This run uses the IHP SG13G2 PDK with a modified .lib file. The gates' delay, capacitance and power values were changed, so the results differ from those of the original IHP SG13G2. The other PDK files (.lef, .gds, wire RC) are unchanged.

--- config.mk ---
export PLATFORM = ihp-sg13g2
export DESIGN_NAME = matmul_seq
export DESIGN_NICKNAME = d
export VERILOG_FILES = /design/src/rtl/matmul_seq.sv
export SDC_FILE = /design/constraint.sdc
export NUM_CORES = 1
export LEC_CHECK = 0
export BUFFER_PORTS_ARGS = -buffer_cell sg13g2_buf_4
export CAP_MARGIN = 20
export CORE_AREA = 18 18 524 527
export DETAILED_ROUTE_END_ITERATION = 16
export DIE_AREA = 0 0 542 545
export LIB_FILES = /design/modified/sg13g2_stdcell_typ_1p20V_25C.lib
export PLACE_DENSITY = 0.55
export RECOVER_POWER = 50
export SLEW_MARGIN = 20
export SYNTH_ARGS = -nofsm -noshare
export SYNTH_HDL_FRONTEND = slang
export SYNTH_SLANG_ARGS = --single-unit
--- constraint.sdc ---
create_clock -name clk_i -period 23.2 [get_ports clk_i]
set_clock_uncertainty 0.15 [all_clocks]
set_input_delay 2.32 -clock clk_i [delete_from_list [all_inputs] [get_ports clk_i]]
set_output_delay 2.32 -clock clk_i [all_outputs]
set_load 0.1 [all_outputs]
--- src/rtl/matmul_seq.sv ---
// Sequencer that hands one matrix job at a time to an external multiplier and holds its result.
// Optional watchdog on the WAIT state is compiled in with `define MATMUL_SEQ_TIMEOUT_EN.
module matmul_seq #(
    parameter int unsigned BUS_WIDTH      = 32,
    parameter int unsigned DATA_WIDTH     = 8,
    parameter int unsigned TIMEOUT_CYCLES = 64,
    localparam int unsigned MAX_DIM       = BUS_WIDTH / DATA_WIDTH,
    localparam int unsigned OP_W          = MAX_DIM * BUS_WIDTH,
    localparam int unsigned RES_W         = MAX_DIM * MAX_DIM * BUS_WIDTH,
    localparam int unsigned OF_W          = MAX_DIM * MAX_DIM
) (
    input  logic             clk_i,
    input  logic             rst_i,

    input  logic             job_valid_i,
    output logic             job_ready_o,
    input  logic [OP_W-1:0]  a_row_i,
    input  logic [OP_W-1:0]  b_col_i,

    output logic [OP_W-1:0]  mul_a_row_o,
    output logic [OP_W-1:0]  mul_b_col_o,
    output logic             mul_start_o,
    input  logic             mul_busy_i,
    input  logic             mul_done_i,
    input  logic [OF_W-1:0]  mul_ouflow_i,
    input  logic [RES_W-1:0] mul_res_i,

    output logic             res_valid_o,
    input  logic             res_ready_i,
    output logic [RES_W-1:0] res_data_o,
    output logic [OF_W-1:0]  res_ouflow_o,

    output logic             busy_o,
    output logic             err_timeout_o,
    input  logic             err_clr_i
);

    typedef enum logic [1:0] {
        S_IDLE  = 2'd0,
        S_START = 2'd1,
        S_WAIT  = 2'd2,
        S_OUT   = 2'd3
    } state_t;

    state_t             r_state;
    logic [OP_W-1:0]    r_a_row;
    logic [OP_W-1:0]    r_b_col;
    logic [RES_W-1:0]   r_res;
    logic [OF_W-1:0]    r_ouflow;
    logic               r_start;
    logic               r_valid;
    logic               r_busy;
    logic               r_job_ready;
    logic               r_armed;

    logic               w_seen;
    logic               w_accept;

    // A done only counts once the multiplier has been seen busy for this job.
    assign w_seen   = r_armed | mul_busy_i;
    assign w_accept = mul_done_i & w_seen;

`ifdef MATMUL_SEQ_TIMEOUT_EN
    localparam int unsigned CNT_W = $clog2(TIMEOUT_CYCLES + 1);

    logic [CNT_W-1:0]   r_cnt;
    logic               r_err;
    logic               w_expire;
    logic               w_timeout_set;

    assign w_expire      = (r_cnt + CNT_W'(1)) == CNT_W'(TIMEOUT_CYCLES);
    assign w_timeout_set = (r_state == S_WAIT) && w_expire && !w_accept;

    // Sticky error; a new timeout outranks a simultaneous clear.
    always_ff @(posedge clk_i or posedge rst_i) begin
        if (rst_i) begin
            r_err <= 1'b0;
        end else if (w_timeout_set) begin
            r_err <= 1'b1;
        end else if (err_clr_i) begin
            r_err <= 1'b0;
        end
    end

    assign err_timeout_o = r_err;
`else
    logic w_unused_err_clr;

    assign w_unused_err_clr = err_clr_i;
    assign err_timeout_o    = 1'b0;
`endif

    always_ff @(posedge clk_i or posedge rst_i) begin
        if (rst_i) begin
            r_state     <= S_IDLE;
            r_a_row     <= '0;
            r_b_col     <= '0;
            r_res       <= '0;
            r_ouflow    <= '0;
            r_start     <= 1'b0;
            r_valid     <= 1'b0;
            r_busy      <= 1'b0;
            r_job_ready <= 1'b1;
            r_armed     <= 1'b0;
`ifdef MATMUL_SEQ_TIMEOUT_EN
            r_cnt       <= '0;
`endif
        end else begin
            case (r_state)
                S_IDLE: begin
                    if (job_valid_i && r_job_ready) begin
                        r_a_row     <= a_row_i;
                        r_b_col     <= b_col_i;
                        r_start     <= 1'b1;
                        r_busy      <= 1'b1;
                        r_job_ready <= 1'b0;
                        r_state     <= S_START;
                    end
                end

                S_START: begin
                    r_start <= 1'b0;
                    r_armed <= 1'b0;
`ifdef MATMUL_SEQ_TIMEOUT_EN
                    r_cnt   <= '0;
`endif
                    r_state <= S_WAIT;
                end

                S_WAIT: begin
                    if (w_accept) begin
                        r_res    <= mul_res_i;
                        r_ouflow <= mul_ouflow_i;
                        r_valid  <= 1'b1;
                        r_state  <= S_OUT;
                    end
`ifdef MATMUL_SEQ_TIMEOUT_EN
                    else if (w_expire) begin
                        r_busy      <= 1'b0;
                        r_job_ready <= 1'b1;
                        r_state     <= S_IDLE;
                    end
`endif
                    else begin
                        if (mul_busy_i) begin
                            r_armed <= 1'b1;
                        end
`ifdef MATMUL_SEQ_TIMEOUT_EN
                        r_cnt <= r_cnt + CNT_W'(1);
`endif
                    end
                end

                S_OUT: begin
                    if (res_ready_i) begin
                        r_valid     <= 1'b0;
                        r_busy      <= 1'b0;
                        r_job_ready <= 1'b1;
                        r_state     <= S_IDLE;
                    end
                end

                default: begin
                    r_state <= S_IDLE;
                end
            endcase
        end
    end

    assign job_ready_o  = r_job_ready;
    assign mul_a_row_o  = r_a_row;
    assign mul_b_col_o  = r_b_col;
    assign mul_start_o  = r_start;
    assign res_valid_o  = r_valid;
    assign res_data_o   = r_res;
    assign res_ouflow_o = r_ouflow;
    assign busy_o       = r_busy;

endmodule

--- ihp-sg13g2_excerpts/config.mk ---
# Excerpt of ihp-sg13g2/config.mk
# The design's config.mk overrides what is set with ?=.
export DONT_USE_CELLS += \
sg13g2_lgcp_1 \
sg13g2_sighold \
sg13g2_slgcp_1 \
sg13g2_dfrbp_2
export CORE_MARGIN ?= 17.5
export PLACE_DENSITY ?= 0.65
export MIN_ROUTING_LAYER    ?= Metal2
export MAX_ROUTING_LAYER    ?= Metal5
--- ihp-sg13g2_excerpts/tech.lef ---
# Excerpt of ihp-sg13g2/lef/sg13g2_tech.lef
LAYER Metal1
  TYPE ROUTING ;
  DIRECTION HORIZONTAL ;
  PITCH 0.42 ;
  WIDTH 0.16 ;
END Metal1
LAYER Metal2
  TYPE ROUTING ;
  DIRECTION VERTICAL ;
  PITCH 0.48 ;
  WIDTH 0.20 ;
END Metal2
LAYER Metal3
  TYPE ROUTING ;
  DIRECTION HORIZONTAL ;
  PITCH 0.42 ;
  WIDTH 0.20 ;
END Metal3
LAYER Metal4
  TYPE ROUTING ;
  DIRECTION VERTICAL ;
  PITCH 0.48 ;
  WIDTH 0.20 ;
END Metal4
LAYER Metal5
  TYPE ROUTING ;
  DIRECTION HORIZONTAL ;
  PITCH 0.42 ;
  WIDTH 0.20 ;
END Metal5
# Excerpt of ihp-sg13g2/lef/sg13g2_stdcell.lef
SITE CoreSite
  CLASS CORE ;
  SIZE 0.48 BY 3.78 ;
END CoreSite
--- ihp-sg13g2_excerpts/setRC.tcl ---
# Excerpt of ihp-sg13g2/setRC.tcl
# kohm/um and pF/um, for estimates until the routed wires are extracted.
set_layer_rc -layer Metal2 -resistance 2.53519E-03 -capacitance 1.69121E-04
set_layer_rc -layer Metal3 -resistance 1.54329E-03 -capacitance 1.82832E-04
set_layer_rc -layer Metal4 -resistance 6.31424E-04 -capacitance 1.66454E-04
set_layer_rc -layer Metal5 -resistance 6.84051E-04 -capacitance 8.57431E-05
set_wire_rc -signal -resistance 2.07259E-03 -capacitance 1.73072E-04
set_wire_rc -clock -resistance 2.48603E-03 -capacitance 1.44812E-04
--- ihp-sg13g2_excerpts/modified/cells.lib ---
/* modified .lib: these are not the original PDK's values */
/* Excerpt of the modified library that the flow read. Cells: for some kinds of gate, the type with
   the most total area after synthesis of run 1. Some cells of the worst setup path after synthesis
   of run 1 are included. Some of that path's arcs have their delay table, with only the index
   points near the path's slews and loads. Of an arc's conditions, only those that set its delay on
   the path are kept. Further tables are examples, with their first few index points only. Other
   cells, attributes and tables are omitted. */
/* /design/modified/sg13g2_stdcell_typ_1p20V_25C.lib (modified) */
library (sg13g2_stdcell_typ_1p20V_25C) {
  delay_model : table_lookup;
  capacitive_load_unit (1,pf);
  leakage_power_unit : "1pW";
  time_unit : "1ns";
  voltage_unit : "1V";
  input_threshold_pct_fall : 50;
  input_threshold_pct_rise : 50;
  nom_voltage : 1.2;
  output_threshold_pct_fall : 50;
  output_threshold_pct_rise : 50;
  slew_lower_threshold_pct_fall : 20;
  slew_lower_threshold_pct_rise : 20;
  slew_upper_threshold_pct_fall : 80;
  slew_upper_threshold_pct_rise : 80;
  power_lut_template (POWER_7x7ds1) {
    variable_1 : input_transition_time;
    variable_2 : total_output_net_capacitance;
  }
  lu_table_template (TIMING_DELAY_7x7ds1) {
    variable_1 : input_net_transition;
    variable_2 : total_output_net_capacitance;
  }
  power_lut_template (passive_POWER_7x1ds1) {
    variable_1 : input_transition_time;
  }
  cell (sg13g2_a21oi_1) {
    area : 9.072;
    cell_leakage_power : 92.7264;
    pin (Y) {
      direction : "output";
      function : "!((A1*A2)+B1)";
      max_capacitance : 0.3;
      timing () {
        related_pin : "A1";
        timing_sense : negative_unate;
        timing_type : combinational;
        cell_rise (TIMING_DELAY_7x7ds1) {
          index_1 ("0.0186, 0.0966, 0.174");
          index_2 ("0.001, 0.0234");
          values ( \
            "0.055354, 0.21087", \
            "0.0857244, 0.249171", \
            "0.102349, 0.281373" \
          );
        }
      }
    }
    pin (A1) {
      direction : "input";
      capacitance : 0.00280295;
      rise_capacitance : 0.00277691;
      fall_capacitance : 0.00282899;
    }
    pin (A2) {
      direction : "input";
      capacitance : 0.00283603;
      rise_capacitance : 0.00287911;
      fall_capacitance : 0.00279294;
    }
    pin (B1) {
      direction : "input";
      capacitance : 0.00267681;
      rise_capacitance : 0.00274238;
      fall_capacitance : 0.00261124;
    }
  }
  cell (sg13g2_and2_2) {
    area : 10.8864;
    pin (X) {
      direction : "output";
      function : "(A*B)";
      max_capacitance : 0.6;
      timing () {
        related_pin : "B";
        timing_sense : positive_unate;
        timing_type : combinational;
        cell_rise (TIMING_DELAY_7x7ds1) {
          index_1 ("0.0186, 0.0966");
          index_2 ("0.001, 0.0468");
          values ( \
            "0.0768797, 0.146154", \
            "0.106788, 0.17669" \
          );
        }
      }
    }
    pin (A) {
      direction : "input";
      capacitance : 0.00195475;
      rise_capacitance : 0.00195783;
      fall_capacitance : 0.00195167;
    }
    pin (B) {
      direction : "input";
      capacitance : 0.00196598;
      rise_capacitance : 0.00201079;
      fall_capacitance : 0.00192117;
    }
  }
  cell (sg13g2_and3_2) {
    area : 12.7008;
    cell_leakage_power : 264.585;
    pin (X) {
      direction : "output";
      function : "(A*B*C)";
      max_capacitance : 0.6;
      timing () {
        related_pin : "B";
        timing_sense : positive_unate;
        timing_type : combinational;
        cell_rise (TIMING_DELAY_7x7ds1) {
          index_1 ("0.0186, 0.0966");
          index_2 ("0.001, 0.0468");
          values ( \
            "0.107774, 0.186939", \
            "0.13669, 0.216209" \
          );
        }
      }
    }
    pin (A) {
      direction : "input";
      capacitance : 0.00196693;
      rise_capacitance : 0.00196406;
      fall_capacitance : 0.00196981;
    }
    pin (B) {
      direction : "input";
      capacitance : 0.00194345;
      rise_capacitance : 0.00197954;
      fall_capacitance : 0.00190736;
    }
    pin (C) {
      direction : "input";
      capacitance : 0.00194644;
      rise_capacitance : 0.00199119;
      fall_capacitance : 0.00190168;
    }
  }
  cell (sg13g2_buf_16) {
    area : 45.36;
    cell_leakage_power : 900.504;
    pin (X) {
      direction : "output";
      function : "A";
      max_capacitance : 4.8;
      timing () {
        related_pin : "A";
        timing_sense : positive_unate;
        timing_type : combinational;
        cell_rise (TIMING_DELAY_7x7ds1) {
          index_1 ("0.0186, 0.0966, 0.174");
          index_2 ("0.001, 0.3744, 0.624");
          values ( \
            "0.0727605, 0.168925, 0.226204", \
            "0.121693, 0.219409, 0.276567", \
            "0.153434, 0.25377, 0.310675" \
          );
        }
      }
      internal_power () {
        related_pin : "A";
        rise_power (POWER_7x7ds1) {
          index_1 ("0.0186, 0.0966");
          index_2 ("0.001, 0.3744, 0.624");
          values ( \
            "0.0805722, 0.0896635, 0.0902695", \
            "0.0793053, 0.0856154, 0.0877096" \
          );
        }
      }
    }
    pin (A) {
      direction : "input";
      capacitance : 0.0153449;
      rise_capacitance : 0.0156022;
      fall_capacitance : 0.0150876;
    }
  }
  cell (sg13g2_buf_8) {
    area : 23.5872;
    pin (X) {
      direction : "output";
      function : "A";
      max_capacitance : 2.4;
      timing () {
        related_pin : "A";
        timing_sense : positive_unate;
        timing_type : combinational;
        cell_rise (TIMING_DELAY_7x7ds1) {
          index_1 ("0.0186, 0.0966");
          index_2 ("0.001, 0.1872, 0.312");
          values ( \
            "0.0726315, 0.167324, 0.224351", \
            "0.121782, 0.218004, 0.274837" \
          );
        }
      }
    }
    pin (A) {
      direction : "input";
      capacitance : 0.0077092;
      rise_capacitance : 0.00783797;
      fall_capacitance : 0.00758045;
    }
  }
  cell (sg13g2_dfrbpq_1) {
    area : 48.9888;
    cell_leakage_power : 479.885;
    pin (Q) {
      direction : "output";
      function : "IQ";
      max_capacitance : 0.3;
      timing () {
        related_pin : "CLK";
        timing_sense : non_unate;
        timing_type : rising_edge;
        cell_rise (TIMING_DELAY_7x7ds1) {
          index_1 ("0.0186, 0.0966, 0.174");
          index_2 ("0.001, 0.0234, 0.039");
          values ( \
            "0.187574, 0.265867, 0.317846", \
            "0.23266, 0.311642, 0.363761", \
            "0.263462, 0.3423, 0.394405" \
          );
        }
      }
    }
    pin (CLK) {
      direction : "input";
      capacitance : 0.00232653;
      rise_capacitance : 0.00249425;
      fall_capacitance : 0.00213085;
      internal_power () {
        rise_power (passive_POWER_7x1ds1) {
          index_1 ("0.0186, 0.0966, 0.174");
          values ( \
            "0.0159074, 0.0153511, 0.0153891" \
          );
        }
      }
    }
    pin (D) {
      direction : "input";
      capacitance : 0.00119248;
      rise_capacitance : 0.00118401;
      fall_capacitance : 0.00120096;
    }
    pin (RESET_B) {
      direction : "input";
      capacitance : 0.00427279;
      rise_capacitance : 0.00428114;
      fall_capacitance : 0.00426584;
    }
    ff (IQ,IQN) {
      clear : "RESET_B'";
      clocked_on : "CLK";
      next_state : "D";
    }
  }
  cell (sg13g2_inv_1) {
    area : 5.4432;
    cell_leakage_power : 86.3144;
    pin (Y) {
      direction : "output";
      function : "!(A)";
      max_capacitance : 0.3;
      timing () {
        related_pin : "A";
        timing_sense : negative_unate;
        timing_type : combinational;
        cell_rise (TIMING_DELAY_7x7ds1) {
          index_1 ("0.0186, 0.0966");
          index_2 ("0.001, 0.0234");
          values ( \
            "0.0178913, 0.0738603", \
            "0.0346551, 0.11082" \
          );
        }
      }
    }
    pin (A) {
      direction : "input";
      capacitance : 0.00243733;
      rise_capacitance : 0.00248132;
      fall_capacitance : 0.00239335;
    }
  }
  cell (sg13g2_mux2_1) {
    area : 18.144;
    cell_leakage_power : 236.485;
    pin (X) {
      direction : "output";
      function : "(!S*A0)+(S*A1)";
      max_capacitance : 0.3;
      timing () {
        related_pin : "S";
        timing_sense : negative_unate;
        timing_type : combinational;
        when : "(A0 * !A1)";
        cell_fall (TIMING_DELAY_7x7ds1) {
          index_1 ("0.0186, 0.0966, 0.174");
          index_2 ("0.001, 0.0234, 0.039");
          values ( \
            "0.145537, 0.214918, 0.252852", \
            "0.180592, 0.249897, 0.287958", \
            "0.202929, 0.272111, 0.310329" \
          );
        }
      }
      internal_power () {
        related_pin : "S";
        rise_power (POWER_7x7ds1) {
          index_1 ("0.0186, 0.0966");
          index_2 ("0.001, 0.0234, 0.039");
          values ( \
            "0.0168828, 0.0175907, 0.0176419", \
            "0.0167129, 0.0173849, 0.0174935" \
          );
        }
      }
    }
    pin (A0) {
      direction : "input";
      capacitance : 0.00239127;
      rise_capacitance : 0.00242779;
      fall_capacitance : 0.00235475;
    }
    pin (A1) {
      direction : "input";
      capacitance : 0.00248076;
      rise_capacitance : 0.00251713;
      fall_capacitance : 0.0024444;
    }
    pin (S) {
      direction : "input";
      capacitance : 0.00434327;
      rise_capacitance : 0.00438307;
      fall_capacitance : 0.00430347;
    }
  }
  cell (sg13g2_nand2_1) {
    area : 7.2576;
    cell_leakage_power : 60.1217;
    pin (Y) {
      direction : "output";
      function : "!(A*B)";
      max_capacitance : 0.3;
      timing () {
        related_pin : "A";
        timing_sense : negative_unate;
        timing_type : combinational;
        cell_rise (TIMING_DELAY_7x7ds1) {
          index_1 ("0.0186, 0.0966, 0.174");
          index_2 ("0.001, 0.0234, 0.039");
          values ( \
            "0.025217, 0.0964149, 0.144407", \
            "0.0485132, 0.143759, 0.193463", \
            "0.060139, 0.181272, 0.236912" \
          );
        }
      }
    }
    pin (A) {
      direction : "input";
      capacitance : 0.00253962;
      rise_capacitance : 0.00257632;
      fall_capacitance : 0.00250291;
    }
    pin (B) {
      direction : "input";
      capacitance : 0.00262075;
      rise_capacitance : 0.00272451;
      fall_capacitance : 0.00251698;
    }
  }
  cell (sg13g2_nor2b_1) {
    area : 9.072;
    cell_leakage_power : 175.848;
    pin (Y) {
      direction : "output";
      function : "!(A+!B_N)";
      max_capacitance : 0.3;
      timing () {
        related_pin : "A";
        timing_sense : negative_unate;
        timing_type : combinational;
        cell_rise (TIMING_DELAY_7x7ds1) {
          index_1 ("0.0186, 0.0966");
          index_2 ("0.001, 0.0234");
          values ( \
            "0.0300237, 0.142875", \
            "0.049516, 0.172856" \
          );
        }
      }
    }
    pin (A) {
      direction : "input";
      capacitance : 0.00225108;
      rise_capacitance : 0.00230798;
      fall_capacitance : 0.00219418;
    }
    pin (B_N) {
      direction : "input";
      capacitance : 0.00174477;
      rise_capacitance : 0.00176802;
      fall_capacitance : 0.00172152;
    }
  }
  cell (sg13g2_o21ai_1) {
    area : 9.072;
    cell_leakage_power : 116.509;
    pin (Y) {
      direction : "output";
      function : "!((A1+A2)*B1)";
      max_capacitance : 0.3;
      timing () {
        related_pin : "A1";
        timing_sense : negative_unate;
        timing_type : combinational;
        cell_rise (TIMING_DELAY_7x7ds1) {
          index_1 ("0.0186, 0.0966");
          index_2 ("0.001, 0.0234, 0.039");
          values ( \
            "0.0601573, 0.201264, 0.297886", \
            "0.0858135, 0.230429, 0.327305" \
          );
        }
      }
    }
    pin (A1) {
      direction : "input";
      capacitance : 0.00229265;
      rise_capacitance : 0.00235564;
      fall_capacitance : 0.00222967;
    }
    pin (A2) {
      direction : "input";
      capacitance : 0.00227161;
      rise_capacitance : 0.00239873;
      fall_capacitance : 0.00214449;
    }
    pin (B1) {
      direction : "input";
      capacitance : 0.00218255;
      rise_capacitance : 0.00224374;
      fall_capacitance : 0.00212136;
    }
  }
  cell (sg13g2_or2_1) {
    area : 9.072;
    cell_leakage_power : 75.8307;
    pin (X) {
      direction : "output";
      function : "(A+B)";
      max_capacitance : 0.3;
      timing () {
        related_pin : "A";
        timing_sense : positive_unate;
        timing_type : combinational;
        cell_rise (TIMING_DELAY_7x7ds1) {
          index_1 ("0.0186, 0.0966, 0.174");
          index_2 ("0.001, 0.0234");
          values ( \
            "0.0512937, 0.11133", \
            "0.0851127, 0.145625", \
            "0.106922, 0.168226" \
          );
        }
      }
    }
    pin (A) {
      direction : "input";
      capacitance : 0.00204906;
      rise_capacitance : 0.00204122;
      fall_capacitance : 0.0020569;
    }
    pin (B) {
      direction : "input";
      capacitance : 0.00190661;
      rise_capacitance : 0.00194964;
      fall_capacitance : 0.00186357;
    }
  }
  cell (sg13g2_tielo) {
    area : 7.2576;
    cell_leakage_power : 78.6733;
    pin (L_LO) {
      direction : "output";
      function : "0";
    }
  }
}
# results with the modified .lib
* The excerpt's cells in the synthesized netlist of run 1 *
cells by type
  library cell     number  total area (µm²)
  dfrbpq_1         791     38750.1
  mux2_1           784     14224.9
  buf_16           49      2222.6
  buf_8            45      1061.4
  a21oi_1          5       45.4
  o21ai_1          4       36.3
  nand2_1          4       29.0
  inv_1            5       27.2
  and3_2           2       25.4
  nor2b_1          2       18.1
  and2_2           1       10.9
  or2_1            1       9.1
  tielo            1       7.3
  other types (8)  9       90.7
  total            1703    56558.4

* Slew, load and delay along the worst setup path after synthesis of run 1 *
No wires, ideal clock.

launch
  path kind = input port to flip-flop
  arrival at the input port = 2.3200 ns

arcs
  library cell  pins  transitions  input transition (ns)  load capacitance (pF)  cell delay (ns)
  and2_2        B->X  rise->rise   0.0000                 0.0078                 0.0801
  buf_8         A->X  rise->rise   0.0315                 0.0076                 0.0841
  and3_2        B->X  rise->rise   0.0236                 0.0078                 0.1214
  buf_8         A->X  rise->rise   0.0385                 0.0313                 0.1006
  buf_16        A->X  rise->rise   0.0388                 0.1014                 0.1114
  buf_16        A->X  rise->rise   0.0516                 0.1092                 0.1215
  buf_16        A->X  rise->rise   0.0546                 0.0438                 0.1065
  mux2_1        S->X  rise->fall   0.0344                 0.0012                 0.1532

end of the path
  data arrival time = 3.1989 ns
  data required time = 22.8970 ns
  path slack = 19.6980 ns

# results with the modified .lib
==> flow_summary.html, run 1 <==
<table>
<tr><th>Metric</th><th>Value</th></tr>
<tr><th colspan="2">Run status</th></tr>
<tr><td>Result of the run</td><td>complete, but fails checks</td></tr>
<tr><td>Failing checks</td><td>fanout limit</td></tr>
<tr><th colspan="2">Worst hold path</th></tr>
<tr><td>Path type of the worst min-delay path</td><td>reg -&gt; reg</td></tr>
<tr><th colspan="2">Detailed routing</th></tr>
<tr><td>Routed wl Metal4</td><td>4330 um</td></tr>
<tr><td>Routed wire per std cell</td><td>60.4 um</td></tr>
<tr><td>Remaining DRCs</td><td>0</td></tr>
<tr><td>Vias</td><td>20936</td></tr>
<tr><td>Number of detailed-route iterations in the first pass</td><td>4</td></tr>
<tr><td>Wire length on Metal2</td><td>about 96000 um</td></tr>
<tr><td>Average vias per placed instance</td><td>5.87</td></tr>
<tr><td>DRC violation total after the first TritonRoute iteration</td><td>832</td></tr>
<tr><td>DRT Wirelength</td><td>216000 um</td></tr>
<tr><td>Metal3 wirelength from detailed routing</td><td>around 110000 um</td></tr>
<tr><td>Remaining antenna violation count</td><td>0</td></tr>
<tr><th colspan="2">Cells and area</th></tr>
<tr><td>Post-layout utilization of the core</td><td>30.7%</td></tr>
<tr><td>Fraction of layout cells with a size suffix above 1</td><td>27.7%</td></tr>
<tr><td>Net count of the finished layout</td><td>4347</td></tr>
<tr><td>Synth-to-Final Area Change</td><td>39.1%</td></tr>
<tr><td>Area occupied by registers</td><td>38800 um^2</td></tr>
<tr><td>Area occupied by multi-input gates</td><td>14400 um^2</td></tr>
<tr><td>Filler instances</td><td>16247</td></tr>
<tr><td>Antenna Diode Count</td><td>0</td></tr>
<tr><th colspan="2">Synthesis</th></tr>
<tr><td>Number of warnings reported in the yosys synthesis log</td><td>1</td></tr>
<tr><td>Count of unique library cells instantiated by Yosys</td><td>21</td></tr>
<tr><td>Leading cell types by total area after synthesis</td><td>sg13g2_dfrbpq_1 (69%), sg13g2_mux2_1 (25%), sg13g2_buf_16 (3.9%)</td></tr>
<tr><td>Fraction of synthesized cell area taken by the top area cell type</td><td>68.5%</td></tr>
<tr><td>Portion of the post-synthesis area used by sequential elements</td><td>68.5%</td></tr>
<tr><td>Net count of the mapped netlist</td><td>2494</td></tr>
<tr><td>Flip-flop and latch count after synthesis</td><td>slightly below 800</td></tr>
<tr><td>Post-Syn Instances</td><td>1703</td></tr>
<tr><td>Mean area per synthesized cell</td><td>33.2 um^2</td></tr>
<tr><td>Most frequent cells after synthesis</td><td>sg13g2_dfrbpq_1 (791), sg13g2_mux2_1 (784), sg13g2_buf_16 (49)</td></tr>
<tr><td>Post-synth design cell area</td><td>56600 um^2</td></tr>
<tr><td>Top-count cell post-synth</td><td>sg13g2_dfrbpq_1</td></tr>
<tr><td>Primary flip-flop cell chosen by synthesis mapping</td><td>sg13g2_dfrbpq_1</td></tr>
<tr><td>Post-synthesis cell type with the largest combined area</td><td>sg13g2_dfrbpq_1</td></tr>
<tr><th colspan="2">Place</th></tr>
<tr><td>Number of buffers inserted by port buffering</td><td>1577</td></tr>
<tr><td>Placer's final routability congestion estimate</td><td>0.741</td></tr>
<tr><td>DPL Wire Length</td><td>190000 um</td></tr>
<tr><th colspan="2">Power and ir drop</th></tr>
<tr><td>Worst voltage drop across the vdd grid</td><td>1.50 mV</td></tr>
<tr><td>Reported leakage power</td><td>15400 nW</td></tr>
<tr><td>Power density over the cells</td><td>122 nW/um^2</td></tr>
<tr><th colspan="2">STA</th></tr>
<tr><td>Headroom to the max-slew limit</td><td>69.6%</td></tr>
<tr><td>Slew at the pin with the worst max-slew slack</td><td>0.763 ns</td></tr>
<tr><td>Final Hold Fails</td><td>0</td></tr>
<tr><td>Final setup fails</td><td>0</td></tr>
<tr><td>RSZ-0062 raised after global routing</td><td>no</td></tr>
<tr><td>Portion of the clock cycle consumed by the worst path in the final layout</td><td>26.3%</td></tr>
<tr><td>Slew Limit Fails</td><td>0</td></tr>
<tr><td>Setup Total Neg Slack</td><td>0 ns</td></tr>
<tr><td>Max-fanout violation count</td><td>1</td></tr>
<tr><td>Shortest clock period the worst path allows after layout</td><td>6.09 ns</td></tr>
<tr><td>Maximum clock frequency</td><td>164 MHz</td></tr>
<tr><th colspan="2">Setup path</th></tr>
<tr><td>Endpoint arrival time on the critical path</td><td>6.28 ns</td></tr>
<tr><td>Slowest stage delay, CP</td><td>0.39 ns</td></tr>
<tr><td>Slowest cell on the critical path</td><td>sg13g2_buf_1</td></tr>
<tr><td>Critical path peak fanout</td><td>8</td></tr>
<tr><td>Worst Setup Path Type</td><td>in -&gt; reg</td></tr>
<tr><td>Startpoint type of the worst setup path</td><td>input port</td></tr>
<tr><td>Crit. End Element</td><td>flip-flop</td></tr>
<tr><td>Critical path required time</td><td>~23 ns</td></tr>
<tr><td>Crit-path cells</td><td>dlygate4sd2_1 &gt; and2_1 &gt; and3_1 &gt; buf_1 &gt; buf_1 &gt; buf_1 &gt; buf_1 &gt; buf_1 &gt; buf_1 &gt; buf_1 &gt; buf_1 &gt; buf_1 &gt; buf_1 &gt; mux2_1</td></tr>
<tr><td>Dominant cell type by count on the critical path</td><td>sg13g2_buf_1</td></tr>
<tr><th colspan="2">CTS</th></tr>
<tr><td>CTS tree</td><td>built</td></tr>
<tr><td>Post-CTS setup buffers</td><td>0</td></tr>
<tr><td>Root cell of the clock tree</td><td>sg13g2_buf_16</td></tr>
<tr><td>Clock-pin slew reported for the worst setup and hold paths after clock tree synthesis</td><td>approximately 0.030 ns</td></tr>
<tr><td>Clock insertion delay at the later pin of the skew report</td><td>0.48 ns</td></tr>
<tr><td>Hold-fix buffer count after cts</td><td>0</td></tr>
<tr><td>CTS HTree Levels</td><td>4</td></tr>
<tr><td>Bufs on Longest Clock Path</td><td>3</td></tr>
<tr><td>Total of cells resized after clock tree synthesis</td><td>0</td></tr>
<tr><td>Clk sink count</td><td>about 790</td></tr>
<tr><td>Num CTS Buffers</td><td>117</td></tr>
<tr><th colspan="2">Floorplanning</th></tr>
<tr><td>Tap Cells</td><td>0</td></tr>
<tr><td>I/O pin count</td><td>1580</td></tr>
<tr><td>Total Die Area</td><td>295000 um^2</td></tr>
<tr><td>X dimension of the die</td><td>about 540 um</td></tr>
<tr><td>Number of placement rows</td><td>134</td></tr>
<tr><td>Starting utilization of the core area</td><td>about 22%</td></tr>
<tr><td>Die outline height</td><td>545 um</td></tr>
<tr><td>Total core area</td><td>256000 um^2</td></tr>
<tr><th colspan="2">Job</th></tr>
<tr><td>Max Cap Viol</td><td>0</td></tr>
<tr><th colspan="2">GRT</th></tr>
<tr><td>Vias in the first global route</td><td>~24000</td></tr>
<tr><td>Global-route wire length before repair</td><td>276000 um</td></tr>
<tr><td>Total overflow reported by the global router</td><td>0</td></tr>
<tr><td>Largest net degree at the start of global routing</td><td>17</td></tr>
<tr><td>Initial antenna violation count</td><td>1</td></tr>
<tr><td>GRT Resource Usage Total</td><td>9.16%</td></tr>
</table>
[metal layers]
layer   global-route usage, %  part of all wire (%)  vias up
Metal5                  0.135                  0.45        -
Metal4                  0.306                   2.0       26
Metal3                   17.3                    53      215
Metal2                   18.9                    45    10268
Metal1                      -                     -    10427
[flip-flops by register name, summed over array words and instances, names as in the netlist]
register,flops
busy_o,1
mul_start_o,1
r_state,2
r_armed,1
job_ready_o,1
res_valid_o,1
mul_b_col_o,128
mul_a_row_o,128
res_ouflow_o,16
res_data_o,512
[critical path: cells and delay by family]
family,cells,cell delay [ns]
mux,1,0.22
simple gates,2,0.40
buf+inv,11,3.31
[layout by cell type (no fill, tap or decap)]
cell type	count
sg13g2_buf_1	970
sg13g2_buf_4	859
sg13g2_dfrbpq_1	791
sg13g2_mux2_1	784
sg13g2_buf_16	130
sg13g2_inv_1	6
sg13g2_a21oi_1	5
sg13g2_nand2_1	4
sg13g2_o21ai_1	4
sg13g2_dlygate4sd2_1	3
sg13g2_and3_1	2
sg13g2_nor2b_1	2
sg13g2_and2_1	1
sg13g2_or2_1	1
sg13g2_nand3_1	1
sg13g2_a21o_1	1
sg13g2_nor2_1	1
sg13g2_a22oi_1	1
sg13g2_nand3b_1	1
sg13g2_tielo	1
sg13g2_inv_2	1
[where the power goes]
part	internal [W]	switching (W)	total, W
sequential	0.00399	0.000242	0.00423
combinational	0.00116	0.00290	0.00406
clock	0.000891	0.000393	0.00130
total	0.00604	0.00353	0.00959
[metrics by stage]
stage	cells	total power, W	worst slack (ns)	cell area [um^2]	hold WS, ns
after floorplan	1703	0.00769	10.47	56600	0.158
after global placement	3437	0.00882	16.82	78000	0.181
after detailed placement	3437	0.00881	16.78	78000	0.180
after CTS	3569	0.0101	17.39	83900	0.192
after global routing	3569	0.00979	16.80	78700	0.217
final	3569	0.00959	17.11	78700	0.190
[cell type report]
type	instances	share of cell area, %
flip-flops and latches	791	49.2
repair buffers	1832	24.8
multi-input cells	808	18.4
clock buffers	130	7.49
inverters	5	0.0346
clock inverters	2	0.0161
tie cells	1	0.00922
[worst paths after layout]
kind	from	end	slack, ns	depth (start not counted)
max	mul_done_i	res_ouflow_o[14]	17.11	14
min	job_ready_o	job_ready_o	0.19	2
max reg2reg	r_state[0]	res_ouflow_o[14]	18.95	13
min reg2reg	job_ready_o	job_ready_o	0.19	2
max in group asynchronous	rst_i	mul_a_row_o[106]	17.34	12
min in group asynchronous	rst_i	res_data_o[134]	2.51	3
[kinds of logic after synthesis]
kind of cell | after synthesis | share of synthesized area, %
AND/OR/NAND/NOR | 13 | 0.215
multiplexers | 784 | 25.2
buffers and inverters | 103 | 5.92
other | 1 | 0.0128
AO/OA/AOI/OAI | 11 | 0.186
flip-flops | 791 | 68.5
Power figures use the tool's default switching activity.
==> run 2: changes to the inputs <==
clock period = 6 ns   (was 23.2 ns; I/O delays follow)
# results with the modified .lib
==> flow_summary.html, run 2 (synthesis results as in run 1) <==
<table>
<tr><th>Metric</th><th>Value</th></tr>
<tr><th colspan="2">CTS</th></tr>
<tr><td>Total of cells resized after clock tree synthesis</td><td>0 (unchanged)</td></tr>
<tr><td>Clock-pin slew reported for the worst setup and hold paths after clock tree synthesis</td><td>0.04 ns (about the same)</td></tr>
<tr><td>Root cell of the clock tree</td><td>sg13g2_buf_16</td></tr>
<tr><td>CTS HTree Levels</td><td>4 (unchanged)</td></tr>
<tr><td>Num CTS Buffers</td><td>116 (-0.85%)</td></tr>
<tr><td>Hold-fix buffer count after cts</td><td>11 (+11)</td></tr>
<tr><td>Clock insertion delay at the later pin of the skew report</td><td>0.49 ns (about the same)</td></tr>
<tr><td>Bufs on Longest Clock Path</td><td>3 (unchanged)</td></tr>
<tr><td>Post-CTS setup buffers</td><td>0 (unchanged)</td></tr>
<tr><td>CTS tree</td><td>built</td></tr>
<tr><td>Clk sink count</td><td>791 (unchanged)</td></tr>
<tr><th colspan="2">Cells and area</th></tr>
<tr><td>Antenna Diode Count</td><td>0 (unchanged)</td></tr>
<tr><td>Max FFs per register</td><td>512 (unchanged)</td></tr>
<tr><td>Most frequent standard cell in the layout excluding fill and tap cells</td><td>sg13g2_buf_4</td></tr>
<tr><td>Area occupied by multi-input gates</td><td>14500 um^2 (about the same)</td></tr>
<tr><td>Fraction of layout cells with a size suffix above 1</td><td>34.1% (+6.4 points)</td></tr>
<tr><td>Most frequent cells in the layout</td><td>sg13g2_buf_4 (1112), sg13g2_dfrbpq_1 (791), sg13g2_mux2_1 (784)</td></tr>
<tr><td>Synth-to-Final Area Change</td><td>44.1%</td></tr>
<tr><td>Layout Cells excl Fill</td><td>3637 (+1.9%)</td></tr>
<tr><td>Post-route cell area</td><td>81500 um^2 (+3.6%)</td></tr>
<tr><td>Post-layout utilization of the core</td><td>31.8% (+1.1 points)</td></tr>
<tr><td>Filler instances</td><td>16000 (-1.5%)</td></tr>
<tr><td>Area occupied by registers</td><td>38800 um^2 (unchanged)</td></tr>
<tr><td>Net count of the finished layout</td><td>4416 (+1.6%)</td></tr>
<tr><th colspan="2">Power and ir drop</th></tr>
<tr><td>Reported leakage power</td><td>15200 nW (-1.2%)</td></tr>
<tr><td>Cell-internal power</td><td>0.0240 W (+300%)</td></tr>
<tr><td>Net switching power</td><td>0.0138 W (+290%)</td></tr>
<tr><td>Logic gate share of total power</td><td>43.3% (+1.0 points)</td></tr>
<tr><td>Clock share of power</td><td>13.1% (-0.4 points)</td></tr>
<tr><td>Final Power</td><td>0.0378 W (+290%)</td></tr>
<tr><td>Worst voltage drop across the vdd grid</td><td>9.40 mV (+530%)</td></tr>
<tr><td>Share of total power consumed by net switching</td><td>36.6% (-0.31 points)</td></tr>
<tr><td>Share of power burned in registers</td><td>43.6% (-0.5 points)</td></tr>
<tr><td>Power density over the cells</td><td>464 nW/um^2 (+280%)</td></tr>
<tr><th colspan="2">STA</th></tr>
<tr><td>Shortest clock period the worst path allows after layout</td><td>~3.1 ns</td></tr>
<tr><td>Final Hold Fails</td><td>0 (unchanged)</td></tr>
<tr><td>Max-fanout violation count</td><td>1 (unchanged)</td></tr>
<tr><td>Final setup fails</td><td>0 (unchanged)</td></tr>
<tr><td>Maximum clock frequency</td><td>324 MHz</td></tr>
<tr><td>Slew Limit Fails</td><td>0 (unchanged)</td></tr>
<tr><td>Headroom to the max-slew limit</td><td>67.2% (-2.4 points)</td></tr>
<tr><td>RSZ-0062 raised after global routing</td><td>no</td></tr>
<tr><td>Slew at the pin with the worst max-slew slack</td><td>0.823 ns (+0.0598 ns)</td></tr>
<tr><td>Portion of the clock cycle consumed by the worst path in the final layout</td><td>51.4%</td></tr>
<tr><td>Setup Total Neg Slack</td><td>0 ns (unchanged)</td></tr>
<tr><th colspan="2">Floorplanning</th></tr>
<tr><td>X dimension of the die</td><td>542 um (unchanged)</td></tr>
<tr><td>Total core area</td><td>256000 um^2 (unchanged)</td></tr>
<tr><td>I/O pin count</td><td>1580 (unchanged)</td></tr>
<tr><td>Number of placement rows</td><td>134 (unchanged)</td></tr>
<tr><td>Die outline height</td><td>545 um (unchanged)</td></tr>
<tr><td>Total Die Area</td><td>295000 um^2 (unchanged)</td></tr>
<tr><td>Tap Cells</td><td>0 (unchanged)</td></tr>
<tr><td>Starting utilization of the core area</td><td>22.1% (unchanged)</td></tr>
<tr><th colspan="2">Setup path</th></tr>
<tr><td>Crit-path cells</td><td>inv_1 &gt; and3_1 &gt; buf_1 &gt; buf_1 &gt; buf_1 &gt; buf_1 &gt; buf_1 &gt; buf_1 &gt; mux2_1</td></tr>
<tr><td>Critical path peak fanout</td><td>8 (unchanged)</td></tr>
<tr><td>Startpoint type of the worst setup path</td><td>flip-flop</td></tr>
<tr><td>Register-to-register path setup slack</td><td>2.91 ns (-16.04 ns)</td></tr>
<tr><td>Crit. End Element</td><td>flip-flop</td></tr>
<tr><td>Slowest cell on the critical path</td><td>sg13g2_and3_1</td></tr>
<tr><td>Critical path required time</td><td>6.18 ns (-17.21 ns)</td></tr>
<tr><td>Slowest stage delay, CP</td><td>0.38 ns (about the same)</td></tr>
<tr><td>Worst Setup Path Type</td><td>reg -&gt; reg</td></tr>
<tr><td>Endpoint arrival time on the critical path</td><td>3.27 ns (-3.01 ns)</td></tr>
<tr><td>Dominant cell type by count on the critical path</td><td>sg13g2_buf_1</td></tr>
<tr><th colspan="2">Place</th></tr>
<tr><td>DPL Wire Length</td><td>194000 um (+2.3%)</td></tr>
<tr><td>Placed inst area</td><td>78100 um^2 (+0.16%)</td></tr>
<tr><td>Placer's final routability congestion estimate</td><td>0.723 (-2.5%)</td></tr>
<tr><td>Number of buffers inserted by port buffering</td><td>1577 (unchanged)</td></tr>
<tr><td>Placed instance count</td><td>3448 (+0.32%)</td></tr>
<tr><th colspan="2">GRT</th></tr>
<tr><td>GRT Resource Usage Total</td><td>9.37% (+0.21 points)</td></tr>
<tr><td>Initial antenna violation count</td><td>2 (+1)</td></tr>
<tr><td>Total overflow reported by the global router</td><td>0 (unchanged)</td></tr>
<tr><td>Most utilized layer in the global route result</td><td>Metal2</td></tr>
<tr><td>Global-route wire length before repair</td><td>281000 um (+1.8%)</td></tr>
<tr><td>Largest net degree at the start of global routing</td><td>17 (unchanged)</td></tr>
<tr><td>Metal2 routing resource usage after global routing</td><td>19.6% (+0.68 points)</td></tr>
<tr><td>Metal4 layer usage reported by global route</td><td>0.0913% (-0.21 points)</td></tr>
<tr><td>Metal3 Track Usage GR</td><td>17.9% (+0.52 points)</td></tr>
<tr><td>Vias in the first global route</td><td>23926 (+0.042%)</td></tr>
<tr><th colspan="2">Detailed routing</th></tr>
<tr><td>DRC violation total after the first TritonRoute iteration</td><td>1034 (+24%)</td></tr>
<tr><td>Average vias per placed instance</td><td>5.88 (+0.16%)</td></tr>
<tr><td>Wire length on Metal2</td><td>101000 um (+5.1%)</td></tr>
<tr><td>Routed wire per std cell</td><td>60.9 um (+0.89%)</td></tr>
<tr><td>Vias</td><td>21368 (+2.1%)</td></tr>
<tr><td>Routed wl Metal4</td><td>2310 um (-47%)</td></tr>
<tr><td>DRT Wirelength</td><td>222000 um (+2.8%)</td></tr>
<tr><td>Metal3 wirelength from detailed routing</td><td>118000 um (+3.5%)</td></tr>
<tr><td>Remaining DRCs</td><td>0 (unchanged)</td></tr>
<tr><td>Remaining antenna violation count</td><td>0 (unchanged)</td></tr>
<tr><td>Number of detailed-route iterations in the first pass</td><td>4 (unchanged)</td></tr>
<tr><th colspan="2">Run status</th></tr>
<tr><td>Result of the run</td><td>complete, but fails checks</td></tr>
<tr><td>Failing checks</td><td>fanout limit</td></tr>
<tr><th colspan="2">Worst hold path</th></tr>
<tr><td>Path type of the worst min-delay path</td><td>in -&gt; reg</td></tr>
<tr><th colspan="2">Job</th></tr>
<tr><td>Max Cap Viol</td><td>0 (unchanged)</td></tr>
</table>
-- run 2: cell count changes in the layout (fill, tap and decap cells not counted), moves of 2 or more --
cell                  before   now
sg13g2_dlygate4sd2_1       3     1
sg13g2_buf_4             859  1112
sg13g2_dlygate4sd3_1       0    59
sg13g2_buf_1             970   730
-- run 2: area by class of cell --
cell class / count / area share [%]
clock inverters: 1 / 0.00668
flip-flops and latches: 791 / 47.5
tie cells: 1 / 0.00890
inverters: 5 / 0.0334
multi-input cells: 808 / 17.7
repair buffers: 1902 / 27.5
clock buffers: 129 / 7.18
-- run 2: worst paths after layout --
kind	endpoint	cells past startpoint	start
setup / recovery	res_data_o[382]	9	r_state[0]
hold / removal	res_data_o[347]	2	mul_res_i[347]
setup reg to reg	res_data_o[382]	9	r_state[0]
hold reg to reg	job_ready_o	2	job_ready_o
max in group asynchronous	res_data_o[39]	8	rst_i
min in group asynchronous	res_data_o[156]	3	rst_i
-- run 2: layer usage --
layer / part of all wire (%) / up-vias
Metal1: - / 10558
Metal2: 46 / 10633
Metal3: 53 / 173
Metal5: 0.048 / -
Metal4: 1.0 / 4
-- run 2: through the flow --
step | hold slack [ns] | setup WS [ns]
2_1_floorplan | 0.158 | 2.45
3_3_place_gp | 0.183 | 2.72
3_5_place_dp | 0.186 | 2.68
4_1_cts | 0.0000894 | 3.10
5_1_grt | -0.00171 | 2.60
6_report | 0.181 | 2.91
-- run 2: power groups by stage --
stage	sequential (W)	combinational, W	clock, W
after CTS	0.0166	0.0176	0.00497
after floorplan	0.0251	0.00423	0
after global routing	0.0167	0.0168	0.00516
after detailed placement	0.0166	0.0175	0
after global placement	0.0166	0.0176	0
final	0.0165	0.0164	0.00495
-- run 2: worst max-delay path: cells and delay by family, from the launching register on --
family | cells | cell delay, ns
buffers and inverters | 7 | 1.89
DFF | 1 | 0.26
muxes | 1 | 0.22
and+or+nand+nor | 1 | 0.38
==> run 3: changes to the inputs <==
clock period = 3 ns   (was 6 ns; I/O delays follow)
# results with the modified .lib
==> flow_summary.html, run 3 (synthesis results as in run 1) <==
<table>
<tr><th>Metric</th><th>Value</th></tr>
<tr><th colspan="2">Floorplanning</th></tr>
<tr><td>Die outline height</td><td>545 um (unchanged)</td></tr>
<tr><td>X dimension of the die</td><td>542 um (unchanged)</td></tr>
<tr><td>Tap Cells</td><td>0 (unchanged)</td></tr>
<tr><td>Total Die Area</td><td>295000 um^2 (unchanged)</td></tr>
<tr><td>Total core area</td><td>256000 um^2 (unchanged)</td></tr>
<tr><td>Number of placement rows</td><td>134 (unchanged)</td></tr>
<tr><td>I/O pin count</td><td>1580 (unchanged)</td></tr>
<tr><td>Starting utilization of the core area</td><td>22.1% (unchanged)</td></tr>
<tr><th colspan="2">Run status</th></tr>
<tr><td>Result of the run</td><td>complete, but fails checks</td></tr>
<tr><td>Failing checks</td><td>fanout limit</td></tr>
<tr><th colspan="2">Setup path</th></tr>
<tr><td>Critical path required time</td><td>3.19 ns (-2.99 ns)</td></tr>
<tr><td>Endpoint arrival time on the critical path</td><td>2.73 ns (-0.54 ns)</td></tr>
<tr><td>Startpoint type of the worst setup path</td><td>input port</td></tr>
<tr><td>Worst Setup Path Type</td><td>in -&gt; reg</td></tr>
<tr><td>Critical path peak fanout</td><td>8 (unchanged)</td></tr>
<tr><td>Crit. End Element</td><td>flip-flop</td></tr>
<tr><th colspan="2">CTS</th></tr>
<tr><td>Num CTS Buffers</td><td>116 (unchanged)</td></tr>
<tr><td>Clock-pin slew reported for the worst setup and hold paths after clock tree synthesis</td><td>0.03 ns (about the same)</td></tr>
<tr><td>Clk sink count</td><td>791 (unchanged)</td></tr>
<tr><td>Root cell of the clock tree</td><td>sg13g2_buf_16</td></tr>
<tr><td>Clock insertion delay at the later pin of the skew report</td><td>0.49 ns (about the same)</td></tr>
<tr><td>Bufs on Longest Clock Path</td><td>3 (unchanged)</td></tr>
<tr><td>CTS tree</td><td>built</td></tr>
<tr><td>CTS HTree Levels</td><td>4 (unchanged)</td></tr>
<tr><th colspan="2">Cells and area</th></tr>
<tr><td>Net count of the finished layout</td><td>5176 (+17%)</td></tr>
<tr><td>Synth-to-Final Area Change</td><td>67.3%</td></tr>
<tr><td>Fraction of layout cells with a size suffix above 1</td><td>31.3% (-2.9 points)</td></tr>
<tr><td>Most frequent standard cell in the layout excluding fill and tap cells</td><td>sg13g2_buf_4</td></tr>
<tr><td>Max FFs per register</td><td>512 (unchanged)</td></tr>
<tr><td>Layout Cells excl Fill</td><td>4400 (+21%)</td></tr>
<tr><td>Most frequent cells in the layout</td><td>sg13g2_buf_4 (1228), sg13g2_dfrbpq_1 (791), sg13g2_dlygate4sd3_1 (790)</td></tr>
<tr><th colspan="2">GRT</th></tr>
<tr><td>Initial antenna violation count</td><td>18 (+16)</td></tr>
<tr><td>Largest net degree at the start of global routing</td><td>17 (unchanged)</td></tr>
<tr><td>Global-route wire length before repair</td><td>319000 um (+13%)</td></tr>
<tr><td>Total overflow reported by the global router</td><td>0 (unchanged)</td></tr>
<tr><td>GRT Resource Usage Total</td><td>10.4% (+1.1 points)</td></tr>
<tr><td>Vias in the first global route</td><td>27909 (+17%)</td></tr>
<tr><th colspan="2">STA</th></tr>
<tr><td>Setup Total Neg Slack</td><td>0 ns (unchanged)</td></tr>
<tr><td>Final-layout worst hold slack</td><td>0.193 ns (+0.0124 ns)</td></tr>
<tr><td>Final setup fails</td><td>0 (unchanged)</td></tr>
<tr><td>Maximum clock frequency</td><td>between 300 and 400 MHz</td></tr>
<tr><td>Max-fanout violation count</td><td>1 (unchanged)</td></tr>
<tr><td>Portion of the clock cycle consumed by the worst path in the final layout</td><td>84.8%</td></tr>
<tr><td>RSZ-0062 raised after global routing</td><td>no</td></tr>
<tr><td>Shortest clock period the worst path allows after layout</td><td>2.54 ns</td></tr>
<tr><td>Headroom to the max-slew limit</td><td>69.7% (+2.5 points)</td></tr>
<tr><td>Slew at the pin with the worst max-slew slack</td><td>0.761 ns (-0.0626 ns)</td></tr>
<tr><td>Slew Limit Fails</td><td>0 (unchanged)</td></tr>
<tr><td>Least setup slack across all paths after layout</td><td>0.456 ns (-2.46 ns)</td></tr>
<tr><td>Final Hold Fails</td><td>0 (unchanged)</td></tr>
<tr><th colspan="2">Power and ir drop</th></tr>
<tr><td>Final Power</td><td>0.0774 W (+100%)</td></tr>
<tr><td>Worst voltage drop across the vdd grid</td><td>20.5 mV (+120%)</td></tr>
<tr><td>Reported leakage power</td><td>14300 nW (-6.0%)</td></tr>
<tr><td>Power density over the cells</td><td>818 nW/um^2 (+76%)</td></tr>
<tr><th colspan="2">Detailed routing</th></tr>
<tr><td>DRC violation total after the first TritonRoute iteration</td><td>1540 (+49%)</td></tr>
<tr><td>Routed wire per std cell</td><td>56.4 um (-7.5%)</td></tr>
<tr><td>Remaining antenna violation count</td><td>0 (unchanged)</td></tr>
<tr><td>Remaining DRCs</td><td>0 (unchanged)</td></tr>
<tr><td>Number of detailed-route iterations in the first pass</td><td>4 (unchanged)</td></tr>
<tr><td>DRT Wirelength</td><td>248000 um (+12%)</td></tr>
<tr><td>Average vias per placed instance</td><td>5.80 (-1.2%)</td></tr>
<tr><td>Vias</td><td>25536 (+20%)</td></tr>
<tr><th colspan="2">Job</th></tr>
<tr><td>Max Cap Viol</td><td>0 (unchanged)</td></tr>
<tr><th colspan="2">Place</th></tr>
<tr><td>Placer's final routability congestion estimate</td><td>0.741 (+2.5%)</td></tr>
<tr><td>Placed instance count</td><td>3477 (+0.84%)</td></tr>
<tr><td>Number of buffers inserted by port buffering</td><td>1577 (unchanged)</td></tr>
<tr><td>Pre-CTS setup slack</td><td>0.715 ns (-1.97 ns)</td></tr>
<tr><td>DPL Wire Length</td><td>207000 um (+6.6%)</td></tr>
<tr><th colspan="2">Worst hold path</th></tr>
<tr><td>Path type of the worst min-delay path</td><td>reg -&gt; reg</td></tr>
</table>
==> run 3: changes by cell type in the layout (fill, tap and decap cells not counted), sizes merged <==
cell / previous run / this run
dlygate4sd3: 59 / 790
buf: 1971 / 1999
antennanp: 0 / 3
dlygate4sd2: 1 / 2
==> run 3: worst max-delay path, stage by stage <==
cell                  delay, ns
sg13g2_dlygate4sd3_1       0.50
sg13g2_buf_1               0.17
sg13g2_or2_1               0.11
sg13g2_and3_1              0.30
sg13g2_buf_16              0.21
sg13g2_buf_1               0.24
sg13g2_buf_1               0.32
sg13g2_buf_1               0.33
sg13g2_mux2_1              0.24
==> run 3: power by group <==
group | internal [W] | switching [W] | total (W)
Clock | 0.00683 | 0.00304 | 0.00989
Sequential | 0.0309 | 0.00226 | 0.0331
Combinational | 0.0114 | 0.0230 | 0.0344
Total | 0.0491 | 0.0283 | 0.0774
==> run 3: path summary, 6_finish.rpt <==
| path | from | to | slack, ns | cells past startpoint |
|---|---|---|---|---|
| max in group asynchronous | rst_i | mul_a_row_o[124] | 0.71 | 6 |
| worst min register to register | r_armed | r_armed | 0.19 | 2 |
| worst max-delay path | mul_busy_i | res_data_o[455] | 0.46 | 9 |
| worst max register to register | r_state[1] | res_data_o[455] | 0.71 | 7 |
| min in group asynchronous | rst_i | res_data_o[353] | 0.72 | 3 |
| worst min-delay path | r_armed | r_armed | 0.19 | 2 |
==> run 3: stage by stage <==
step	area [um^2]	util (%)
after floorplan	56600	-
after global placement	78500	30.7
after detailed placement	78500	30.7
after CTS	96100	37.5
after global routing	94600	37.0
final	94600	37.0
==> run 3: layout make-up <==
cell class / count / area (um^2)
Tie cell: 1 / 7.26
Clock inverter: 1 / 5.44
Clock buffer: 129 / 5850
Antenna cell: 3 / 16.3
Timing Repair Buffer: 2662 / 35500
Fill cell: 14978 / 161000
Multi-Input combinational cell: 808 / 14500
Sequential cell: 791 / 38800
Inverter: 5 / 27.2
==> run 3: repair_timing <==
item                                   in CTS  in global routing
setup buffers                               0                  0
endpoints found under the hold margin     791                 70
hold buffers                              722                 68
gates resized for setup                     0                  0
==> run 3: routing by layer <==
metal / share of wire, % / wire, um / GRT usage (%) / vias up
Metal3: 51 / 127000 / 19.2 / 635
Metal5: 0.18 / 451 / 0.0386 / -
Metal1: - / - / - / 12107
Metal2: 46 / 115000 / 22.5 / 12752
Metal4: 2.5 / 6110 / 0.295 / 42
